**src/rtl/simple_bus_arbiter.sv**
```systemverilog
// rtl/simple_bus_arbiter.sv - round-robin arbiter/sequencer sharing one single-beat bus slave; ARB_TIMEOUT_EN adds an m_ready timeout
module simple_bus_arbiter #(
  parameter int N_REQ          = 4,
  parameter int AW             = 32,
  parameter int DW             = 32,
  parameter int RD_LAT         = 1,
  parameter int TIMEOUT_CYCLES = 16
) (
  input  logic                  clk,
  input  logic                  rst,
  input  logic [N_REQ-1:0]      req_valid,
  output logic [N_REQ-1:0]      req_ready,
  input  logic [N_REQ-1:0]      req_we,
  input  logic [N_REQ*AW-1:0]   req_addr,
  input  logic [N_REQ*DW-1:0]   req_wdata,
  output logic [N_REQ-1:0]      rsp_valid,
  output logic [DW-1:0]         rsp_rdata,
  output logic                  rsp_err,
  output logic                  m_valid,
  input  logic                  m_ready,
  output logic                  m_we,
  output logic [AW-1:0]         m_addr,
  output logic [DW-1:0]         m_wdata,
  input  logic [DW-1:0]         m_rdata
);

  localparam int IW = (N_REQ > 1) ? $clog2(N_REQ) : 1;
  localparam int LW = (RD_LAT > 1) ? $clog2(RD_LAT + 1) : 1;

  localparam logic [1:0] IDLE  = 2'd0;
  localparam logic [1:0] ISSUE = 2'd1;
  localparam logic [1:0] WAIT  = 2'd2;
  localparam logic [1:0] RESP  = 2'd3;

  logic [1:0]    state;
  logic [IW-1:0] last_grant;
  logic [IW-1:0] owner;
  logic [IW-1:0] grant_idx;
  logic [IW-1:0] cand;
  logic          grant_found;
  logic [LW-1:0] wait_cnt;

  logic accept;
  logic handshake;
  logic wait_done;
  logic rd_capture;
  logic timeout_hit;

  // Round-robin search: first asserted req_valid above the last grant, wrapping
  always_comb begin
    grant_found = 1'b0;
    grant_idx   = last_grant;
    cand        = '0;
    for (int k = 1; k <= N_REQ; k++) begin
      cand = IW'((int'(last_grant) + k) % N_REQ);
      if (!grant_found && req_valid[cand]) begin
        grant_found = 1'b1;
        grant_idx   = cand;
      end
    end
  end

  assign accept    = (state == IDLE) && grant_found;
  assign handshake = (state == ISSUE) && m_valid && m_ready;
  assign wait_done = (state == WAIT) && (wait_cnt == LW'(RD_LAT));
  // Read data is taken in the handshake cycle itself only when the slave is combinational
  assign rd_capture = (handshake && !m_we && (RD_LAT == 0)) || wait_done;

`ifdef ARB_TIMEOUT_EN
  localparam int TW = $clog2(TIMEOUT_CYCLES + 1);

  logic [TW-1:0] to_cnt;
  logic          to_resp;

  assign timeout_hit = (state == ISSUE) && m_valid && !m_ready &&
                       (to_cnt == TW'(TIMEOUT_CYCLES - 1));
  assign to_resp     = (handshake && (m_we || (RD_LAT == 0))) || wait_done || timeout_hit;

  // Stall counter: cycles m_valid has been refused, restarted for every new transaction
  always_ff @(posedge clk) begin
    if (rst) begin
      to_cnt <= '0;
    end else if (accept) begin
      to_cnt <= '0;
    end else if ((state == ISSUE) && m_valid && !m_ready) begin
      to_cnt <= to_cnt + TW'(1);
    end
  end

  // Error flag is refreshed with every response and held until the next one
  always_ff @(posedge clk) begin
    if (rst) begin
      rsp_err <= 1'b0;
    end else if (to_resp) begin
      rsp_err <= timeout_hit;
    end
  end
`else
  assign timeout_hit = 1'b0;
  assign rsp_err     = 1'b0;
`endif

  // Transaction sequencer: one request in flight from accept to response
  always_ff @(posedge clk) begin
    if (rst) begin
      state <= IDLE;
    end else begin
      case (state)
        IDLE: begin
          if (accept) state <= ISSUE;
        end
        ISSUE: begin
          if (handshake) begin
            state <= (m_we || (RD_LAT == 0)) ? RESP : WAIT;
          end else if (timeout_hit) begin
            state <= RESP;
          end
        end
        WAIT: begin
          if (wait_done) state <= RESP;
        end
        RESP: begin
          state <= IDLE;
        end
        default: begin
          state <= IDLE;
        end
      endcase
    end
  end

  // Last-grant pointer; reset value puts requester 0 first in line
  always_ff @(posedge clk) begin
    if (rst) begin
      last_grant <= IW'(N_REQ - 1);
    end else if (accept) begin
      last_grant <= grant_idx;
    end
  end

  // Latch the winning request; these registers drive the downstream fields directly
  always_ff @(posedge clk) begin
    if (rst) begin
      owner   <= '0;
      m_we    <= 1'b0;
      m_addr  <= '0;
      m_wdata <= '0;
    end else if (accept) begin
      owner   <= grant_idx;
      m_we    <= req_we[grant_idx];
      m_addr  <= req_addr[int'(grant_idx)*AW +: AW];
      m_wdata <= req_wdata[int'(grant_idx)*DW +: DW];
    end
  end

  // Downstream valid: raised after accept, dropped after handshake or timeout
  always_ff @(posedge clk) begin
    if (rst) begin
      m_valid <= 1'b0;
    end else if (accept) begin
      m_valid <= 1'b1;
    end else if (handshake || timeout_hit) begin
      m_valid <= 1'b0;
    end
  end

  // Read-latency counter: value k during the k-th cycle after the handshake
  always_ff @(posedge clk) begin
    if (rst) begin
      wait_cnt <= '0;
    end else if (handshake) begin
      wait_cnt <= LW'(1);
    end else if ((state == WAIT) && !wait_done) begin
      wait_cnt <= wait_cnt + LW'(1);
    end
  end

  // Response data: loaded on the way into RESP and held until the next response
  always_ff @(posedge clk) begin
    if (rst) begin
      rsp_rdata <= '0;
    end else if (rd_capture) begin
      rsp_rdata <= m_rdata;
    end else if ((handshake && m_we) || timeout_hit) begin
      rsp_rdata <= '0;
    end
  end

  // Accept strobe is combinational in IDLE so the requester sees it in the grant cycle
  always_comb begin
    req_ready = '0;
    if (accept && !rst) req_ready[grant_idx] = 1'b1;
  end

  // One-cycle response pulse to the owner of the finished transaction
  always_comb begin
    rsp_valid = '0;
    if ((state == RESP) && !rst) rsp_valid[owner] = 1'b1;
  end

endmodule

```
**config.mk**
```make
export PLATFORM = ihp-sg13g2
export DESIGN_NAME = simple_bus_arbiter
export DESIGN_NICKNAME = d
export VERILOG_FILES = /design/src/rtl/simple_bus_arbiter.sv
export SDC_FILE = /design/constraint.sdc
export NUM_CORES = 1
export LEC_CHECK = 0
export ABC_AREA = 1
export BUFFER_PORTS_ARGS = -buffer_cell sg13g2_buf_2
export CORE_MARGIN = 17
export CORE_UTILIZATION = 36
export CTS_CLUSTER_DIAMETER = 100
export DETAILED_ROUTE_END_ITERATION = 7
export GPL_TIMING_DRIVEN = 0
export PLACE_DENSITY = 0.75
export SKIP_CTS_REPAIR_TIMING = 1
export SYNTH_ARGS = -nofsm -noshare
export SYNTH_HDL_FRONTEND = slang
export SYNTH_SLANG_ARGS = --single-unit
```
**constraint.sdc**
```tcl
create_clock -name clk -period 1.4 [get_ports clk]
set_input_delay 0.07 -clock clk [delete_from_list [all_inputs] [get_ports clk]]
set_output_delay 0.07 -clock clk [all_outputs]
set_load 0.005 [all_outputs]
```
==> impl_metrics.ini, run 1 <==
[critical_path]
worstPathRequired_ns = 1.33
ff2ff_setup_slack_ns = -0.44
crit_path_frequent_cell = buf_16
r2r_cells = 16
cp_top_family = buffers and inverters
arrival_ns = 1.82
cp_max_fo = 8
cp_slowest_cell = dfrbpq_2
path_class = reg -> out
cp_num_buf_inv = 8
endpoint_kind = output pin
cp-start-kind = register
rr_endpoint = m_wdata[16]$_SDFFE_PP0P_
cp_slowest_stage_delay_ns = 0.21
rr_startpoint = last_grant[0]$_SDFFE_PP1P_
path_cells = buf_16, buf_16, xor2_1, nand2_2, nand2_2, a21oi_2, xnor2_1, buf_4, buf_8, buf_16, buf_16, buf_16, nor3_2, buf_2

[drt]
routed_via_density = 5.56
drc_errors = 0
vias = 9016
route.metal3.wl_mm = 21.9
wl_per_cell_um = 31.0
routed-wl-metal4_mm = 2.90
drt_iter0_markers = 520
route.layer.metal2.wl_mm = 25.5
drt_pass1_iterations = 4
ant_nets = 0
drt_wl_total_mm = 50.3

[sta]
drv_fanout = 1
setup_viol = 73
hold_violations = 0
maxSlewHeadroom_pct = 88.2
period_share_pct = 135
clock.fmax_mhz = 530
worst_pin_slew_ns = 0.295
setup_ws_ns = -0.487
slew_viol_final = 0
whs_ns = 0.0129
period_needed_ns = 1.89
finalSetupTns_ns = -28.53
rsz0062_at_grt = true
skew_ns = 0.00573

[global_routing]
grt.total_usage_pct = 12.1
antenna_found_initial = 0
grt_pass1_wl_mm = 67.8
grt_pass1_vias = 8889
grt_max_degree = 17
grt_overflow = 0

[floorplan]
die_area_mm2 = 0.0505
rows = 49
io_pins = 406
dieWidth_um = 225
initial_core_util_pct = 37.2
fp.dieH_um = 225
nWellTaps = 0
core-area_mm2 = 0.0352

[synth]
yosysMostFrequentCell = nand3_1
synth_seq_cells = 105
ys_seq_area_share_pct = 39.3
syn_area_per_cell_um2 = 13.9
ys_top_cells_by_count = nand3_1 (203), a21oi_1 (120), dfrbpq_1 (105), nand2_1 (80), inv_1 (79)
yosysTopAreaCell = dfrbpq_1
synth.top_cells.by_area = dfrbpq_1 (39%), nand3_1 (14%), a21oi_1 (8.3%)
synthesis.instances = 943
synth.top_cell.area_share_pct = 39.3
yosysWarnings = 1
ys_types = 28
synth-main-ff-cell = dfrbpq_1
synth_area_mm2 = 0.0131

[cts]
clock_path_buffers = 2
numCtsBuffers = 17
clock_latency_ns = 0.30
cts.sinks = 105
cts_tree = built
clk_pin_slew_worst_paths_ns = 0.03
cts-root-buf = buf_8
cts.htree.levels = 4

[worst_hold_path]
hp-start = m_rdata[28]
min_path_type = in -> reg
min_to = rsp_rdata[28]$_SDFFE_PP0P_
hold_path_depth = 3

[run_status]
status = finished with violations
failed_checks = max-fanout violations, negative setup slack

[placement]
dpl.hpwl_mm = 40.6
port_buffers = 403
placed_area_mm2 = 0.0180
place_congestion = 0.614

[final_layout]
drive_gt1_share_pct = 45.9
design_area_mm2 = 0.0219
fill_cells = 1843
antenna_cells = 0
nNetsFinal = 1916
areaGrowthSynthToFinish_pct = 67.3

[flow_run]
cap_violations = 0
[kinds of logic (layout without fill, tap and decap cells)]
| group | after synthesis | in the layout | share of synthesized area, % |
|---|---|---|---|
| xor+xnor | 4 | 4 | 0.444 |
| simple gates | 496 | 496 | 34.6 |
| flops | 105 | 105 | 39.3 |
| buf+inv | 163 | 738 | 12.4 |
| other cells | 2 | 106 | 0.111 |
| compound gates | 173 | 173 | 13.1 |
[cell usage in the layout, fill, tap and decap left out, types with 2 or more instances in the layout]
| cell | instances |
|---|---|
| xnor2_1 | 3 |
| buf_1 | 65 |
| buf_8 | 40 |
| a21oi_1 | 92 |
| buf_16 | 58 |
| inv_2 | 2 |
| nor2b_2 | 74 |
| nor3_2 | 4 |
| nor2b_1 | 58 |
| dlygate4sd3_1 | 30 |
| o21ai_1 | 4 |
| nor2_2 | 12 |
| buf_2 | 441 |
| nand2_1 | 43 |
| dfrbpq_1 | 104 |
| nand3_1 | 203 |
| nor3_1 | 6 |
| inv_1 | 84 |
| a21oi_2 | 45 |
| nand2_2 | 50 |
| nor2_1 | 43 |
| a22oi_1 | 32 |
| tiehi | 105 |
| buf_4 | 17 |
[worst max path at each step]
| stage | start | to | slack (ns) | cells after the start |
|---|---|---|---|---|
| floorplan | last_grant[0]$_SDFFE_PP1P_ | m_addr[31]$_SDFFE_PP0P_ | 0.02 | 13 |
| global placement | last_grant[0]$_SDFFE_PP1P_ | m_wdata[1]$_SDFFE_PP0P_ | -0.33 | 13 |
| detailed placement | last_grant[0]$_SDFFE_PP1P_ | m_addr[28]$_SDFFE_PP0P_ | -1.18 | 16 |
| CTS | last_grant[0]$_SDFFE_PP1P_ | req_ready[2] | -1.30 | 14 |
| global route | last_grant[0]$_SDFFE_PP1P_ | req_ready[1] | -0.60 | 13 |
| finish | last_grant[0]$_SDFFE_PP1P_ | req_ready[2] | -0.49 | 14 |
[sequential cells by signal, summed over array words and instances, names as in the netlist]
signal and count:
m_addr 32, m_valid 1, last_grant 2, wait_cnt 1, m_we 1, rsp_rdata 32
m_wdata 32, state 2, owner 2
[worst min-delay path: cells and delay by family]
| family | cells | cell delay, ns |
|---|---|---|
| buf+inv | 1 | 0.06 |
| simple gates | 1 | 0.05 |
| compound gates | 1 | 0.09 |
[per-stage QoR]
step                worst slack (ns)  utilization, %  std cells
floorplan                     0.0211               -       1047
global placement              -0.332            49.7       1450
detailed placement             -1.18            51.2       1524
CTS                            -1.30            53.4       1548
global route                  -0.600            62.2       1622
finish                        -0.487            62.2       1622
[layout make-up]
cell class              count  area [um2]  share of cell area, %
flip-flops and latches    105        5150                   23.5
repair buffers            554        6470                   29.6
inverters                  80         452                   2.06
clock inverters             7        38.1                  0.174
multi-input cells         673        6690                   30.6
plain buffers              80        1560                   7.15
tie cells                 106         769                   3.52
clock buffers              17         749                   3.42
[per-layer routing]
layer	GRT usage, %	up-vias	share of wire [%]
Metal1	-	4476	-
Metal2	29.8	4173	51
Metal3	19.5	367	44
Metal4	0.268	0	5.8
Metal5	0	-	0
Power of run 1 is not shown: default switching activity piles up to over one toggle a cycle in this logic, so the estimate is an artifact.
==> run 2: changes to the inputs <==
- CORE_MARGIN: 17 -> 24
- SLEW_MARGIN: default -> 10
==> impl_metrics.ini, run 2 (synthesis gave the netlist of run 1 again) <==
[floorplan]
dieWidth_um = 239
fp.dieH_um = 239
nWellTaps = 0
die_area_mm2 = 0.0569
io_pins = 406
rows = 49
initial_core_util_pct = 37.1
core-area_mm2 = 0.0353

[sta]
rsz0062_at_grt = true
skew_ns = 0.0144
drv_fanout = 1
clock.fmax_mhz = 534
setup_viol = 73
period_needed_ns = 1.87
finalSetupTns_ns = -28.70
hold_violations = 0
maxSlewHeadroom_pct = 88.0
period_share_pct = 134
worst_pin_slew_ns = 0.302
setup_ws_ns = -0.474
slew_viol_final = 0

[critical_path]
path_class = reg -> out
ff2ff_setup_slack_ns = -0.47
r2r_cells = 19
rr_startpoint = last_grant[0]$_SDFFE_PP1P_
arrival_ns = 1.80
rr_endpoint = m_addr[8]$_SDFFE_PP0P_
cp_max_fo = 8
endpoint_kind = output pin
worstPathRequired_ns = 1.33
cp-start-kind = register

[drt]
vias = 9218
drt_wl_total_mm = 54.8
drc_errors = 0
routed-wl-metal4_mm = 3.06
drt_pass1_iterations = 4
routed_via_density = 5.63
route.metal3.wl_mm = 23.7
ant_nets = 0
route.layer.metal2.wl_mm = 28.1
wl_per_cell_um = 33.5
drt_iter0_markers = 743

[worst_hold_path]
min_path_type = in -> reg
min_to = m_addr[26]$_SDFFE_PP0P_
hold_path_depth = 4
hp-start = req_addr[58]

[cts]
clk_pin_slew_worst_paths_ns = 0.03
cts-root-buf = buf_8
cts.htree.levels = 4
numCtsBuffers = 17
cts_tree = built
cts.sinks = 105
clock_path_buffers = 2
clock_latency_ns = 0.31

[placement]
dpl.hpwl_mm = 44.2
place_worst_setup_slack_ns = -1.19
placed_area_mm2 = 0.0180
port_buffers = 403
place_congestion = 0.616

[final_layout]
final_common_cell = buf_2
final_cell_mix = buf_2 (430), nand3_1 (203), tiehi (105)
areaGrowthSynthToFinish_pct = 73.6
drive_gt1_share_pct = 46.8
antenna_cells = 0
seqCellArea_mm2 = 0.00515
design_area_mm2 = 0.0227
multi_input_area_mm2 = 0.00677
top_regs = m_addr (32), m_wdata (32), rsp_rdata (32)
fill_cells = 1779
nNetsFinal = 1932

[global_routing]
grt_pass1_vias = 8813
grt_overflow = 0
grt.total_usage_pct = 11.5
grt_pass1_wl_mm = 71.6
antenna_found_initial = 0
grt_max_degree = 17

[run_status]
failed_checks = max-fanout violations, negative setup slack
status = finished with violations

[flow_run]
cap_violations = 0
-- run 2: cell types whose count changed in the layout (fill, tap and decap cells not counted), moves of 5 or more --
| cell | previous run | this run |
|---|---|---|
| buf_1 | 65 | 72 |
| buf_16 | 58 | 73 |
| buf_2 | 441 | 430 |
| buf_8 | 40 | 45 |
| nor2b_1 | 58 | 47 |
| nor2b_2 | 74 | 85 |
-- run 2: how the worst max path moves through the flow --
stage               cells after the start                       start                       end  slack [ns]
finish                                 14  last_grant[0]$_SDFFE_PP1P_              req_ready[2]       -0.47
global route                           19  last_grant[0]$_SDFFE_PP1P_    m_addr[8]$_SDFFE_PP0P_       -0.64
CTS                                    14  last_grant[0]$_SDFFE_PP1P_              req_ready[0]       -1.35
detailed placement                     16  last_grant[0]$_SDFFE_PP1P_  m_wdata[30]$_SDFFE_PP0P_       -1.19
global placement                       13  last_grant[0]$_SDFFE_PP1P_   m_wdata[1]$_SDFFE_PP0P_       -0.35
floorplan                              13  last_grant[0]$_SDFFE_PP1P_   m_addr[31]$_SDFFE_PP0P_        0.02
-- run 2: per-stage QoR --
stage	util (%)	hold slack, ns	std cells
after detailed placement	51.1	0.272	1524
after global routing	64.3	-0.00258	1638
after CTS	53.3	-0.0892	1548
after floorplan	-	0.198	1047
final	64.3	0.0415	1638
after global placement	49.6	0.276	1450
-- run 2: worst max-delay path: stages, from the launching register on --
cell and delay (ns):
dfrbpq_2 0.20, buf_16 0.08, buf_16 0.07, nor2_1 0.12
nor3_2 0.07, nor2_2 0.08, a21oi_2 0.09, xnor2_1 0.17
buf_4 0.13, buf_8 0.08, buf_16 0.08, buf_16 0.07
buf_16 0.07, nor3_2 0.08, buf_2 0.10
-- run 2: final cells by class --
type                    count  share of cell area [%]
repair buffers            571                    31.5
multi-input cells         673                    29.8
flip-flops and latches    105                    22.7
plain buffers              79                    7.25
tie cells                 106                    3.39
clock buffers              17                    3.30
inverters                  80                    1.97
clock inverters             7                   0.168
-- run 2: metal layers --
metal | track usage, % | part of all wire, % | vias up
Metal1 | - | - | 4514
Metal2 | 28.0 | 51 | 4312
Metal3 | 18.7 | 43 | 388
Metal4 | 0.506 | 5.6 | 4
Metal5 | 0 | 0.0036 | -
Power of run 2 is left out for the same reason.
==> run 3: changes to the inputs <==
- BUFFER_PORTS_ARGS: -buffer_cell sg13g2_buf_2 -> -buffer_cell sg13g2_buf_1
- GPL_ROUTABILITY_DRIVEN: default -> 0
==> impl_metrics.ini, run 3 (synthesis gave the netlist of run 1 again) <==
[final_layout]
final_common_cell = buf_1
post-route-util_pct = 59.1
final_cell_mix = buf_1 (471), nand3_1 (203), a21oi_1 (106)
seqCellArea_mm2 = 0.00515
antenna_cells = 0
fill_cells = 1932
multi_input_area_mm2 = 0.00656
top_regs = m_addr (32), m_wdata (32), rsp_rdata (32)
nNetsFinal = 1917
areaGrowthSynthToFinish_pct = 59.6
drive_gt1_share_pct = 19.0

[global_routing]
grt_overflow = 0
grt_max_degree = 17
grt.total_usage_pct = 11.4
grt_pass1_wl_mm = 70.8
grt_pass1_vias = 8789
antenna_found_initial = 0

[placement]
port_buffers = 403
dpl.hpwl_mm = 44.0
place_worst_setup_slack_ns = -1.19

[cts]
cts_tree = built
clock_path_buffers = 2
clk_pin_slew_worst_paths_ns = 0.03
cts.sinks = 105
cts.htree.levels = 4
numCtsBuffers = 17
clock_latency_ns = 0.30
cts-root-buf = buf_8

[drt]
drt_pass1_iterations = 4
wl_per_cell_um = 32.8
ant_nets = 0
vias = 9086
drt_iter0_markers = 742
routed_via_density = 5.60
drc_errors = 0
drt_wl_total_mm = 53.2

[worst_hold_path]
min_path_type = in -> reg

[floorplan]
rows = 49
io_pins = 406
initial_core_util_pct = 37.1
nWellTaps = 0
core-area_mm2 = 0.0353
dieWidth_um = 239
die_area_mm2 = 0.0569
fp.dieH_um = 239

[critical_path]
path_class = reg -> reg
arrival_ns = 2.08
worstPathRequired_ns = 1.58
cp-start-kind = register
endpoint_kind = register
cp_max_fo = 8

[sta]
hold_violations = 0
worst_pin_slew_ns = 0.309
clock.fmax_mhz = 527
slew_viol_final = 0
drv_fanout = 1
period_share_pct = 135
maxSlewHeadroom_pct = 87.7
period_needed_ns = 1.90
setup_viol = 73
skew_ns = 0.00383
setup_ws_ns = -0.497
rsz0062_at_grt = true

[run_status]
status = finished with violations
failed_checks = max-fanout violations, negative setup slack

[flow_run]
cap_violations = 0
## run 3: changes by cell type in the layout (fill, tap and decap cells not counted), sizes merged
cell | before | now
buf | 634 | 622
dlygate4sd3 | 33 | 30
## run 3: through the flow
stage	std cells	cell area, um2	TNS (ns)	hold slack [ns]
5_1_grt	1623	20900	-37.37	0.00939
4_1_cts	1548	18100	-78.75	-0.0590
3_3_place_gp	1450	16800	-14.91	0.274
3_5_place_dp	1524	17300	-76.05	0.273
2_1_floorplan	1047	13800	0	0.198
6_report	1623	20900	-29.40	0.0234
## run 3: final cells by class
| class | count | area share, % |
|---|---|---|
| multi-input combinational | 673 | 31.4 |
| tie | 106 | 3.69 |
| timing repair buffer | 555 | 27.0 |
| clock inverter | 7 | 0.183 |
| clock buffer | 17 | 3.59 |
| sequential | 105 | 24.7 |
| inverter | 80 | 2.16 |
| buffer | 80 | 7.28 |
## run 3: routing by layer
| metal | routed length, um | track usage [%] | vias to the layer above |
|---|---|---|---|
| Metal3 | 22800 | 18.3 | 427 |
| Metal1 | - | - | 4471 |
| Metal2 | 27200 | 27.9 | 4178 |
| Metal4 | 3100 | 0.332 | 10 |
| Metal5 | 126 | 0 | - |
## run 3: final timing paths
kind / slack (ns) / to / cells after the start / startpoint
worst max-delay path: -0.50 / m_wdata[11]$_SDFFE_PP0P_ / 17 / last_grant[0]$_SDFFE_PP1P_
worst min register to register: 0.32 / wait_cnt$_SDFFE_PP0P_ / 2 / wait_cnt$_SDFFE_PP0P_
worst max register to register: -0.50 / m_wdata[11]$_SDFFE_PP0P_ / 17 / last_grant[0]$_SDFFE_PP1P_
worst min-delay path: 0.02 / rsp_rdata[20]$_SDFFE_PP0P_ / 3 / m_rdata[20]
## run 3: worst max-delay path, cell delays in order (launching register included)
cell      delay, ns
dfrbpq_2       0.20
buf_16         0.08
buf_16         0.07
xnor2_1        0.14
nand2_2        0.07
nand2_2        0.06
a21oi_2        0.11
xnor2_1        0.19
buf_4          0.17
buf_8          0.08
nor2_2         0.03
buf_8          0.09
buf_8          0.08
buf_8          0.07
nand2_2        0.03
nand3_1        0.12
nor2b_1        0.12
nor2b_1        0.05
Power of run 3 is left out for the same reason.
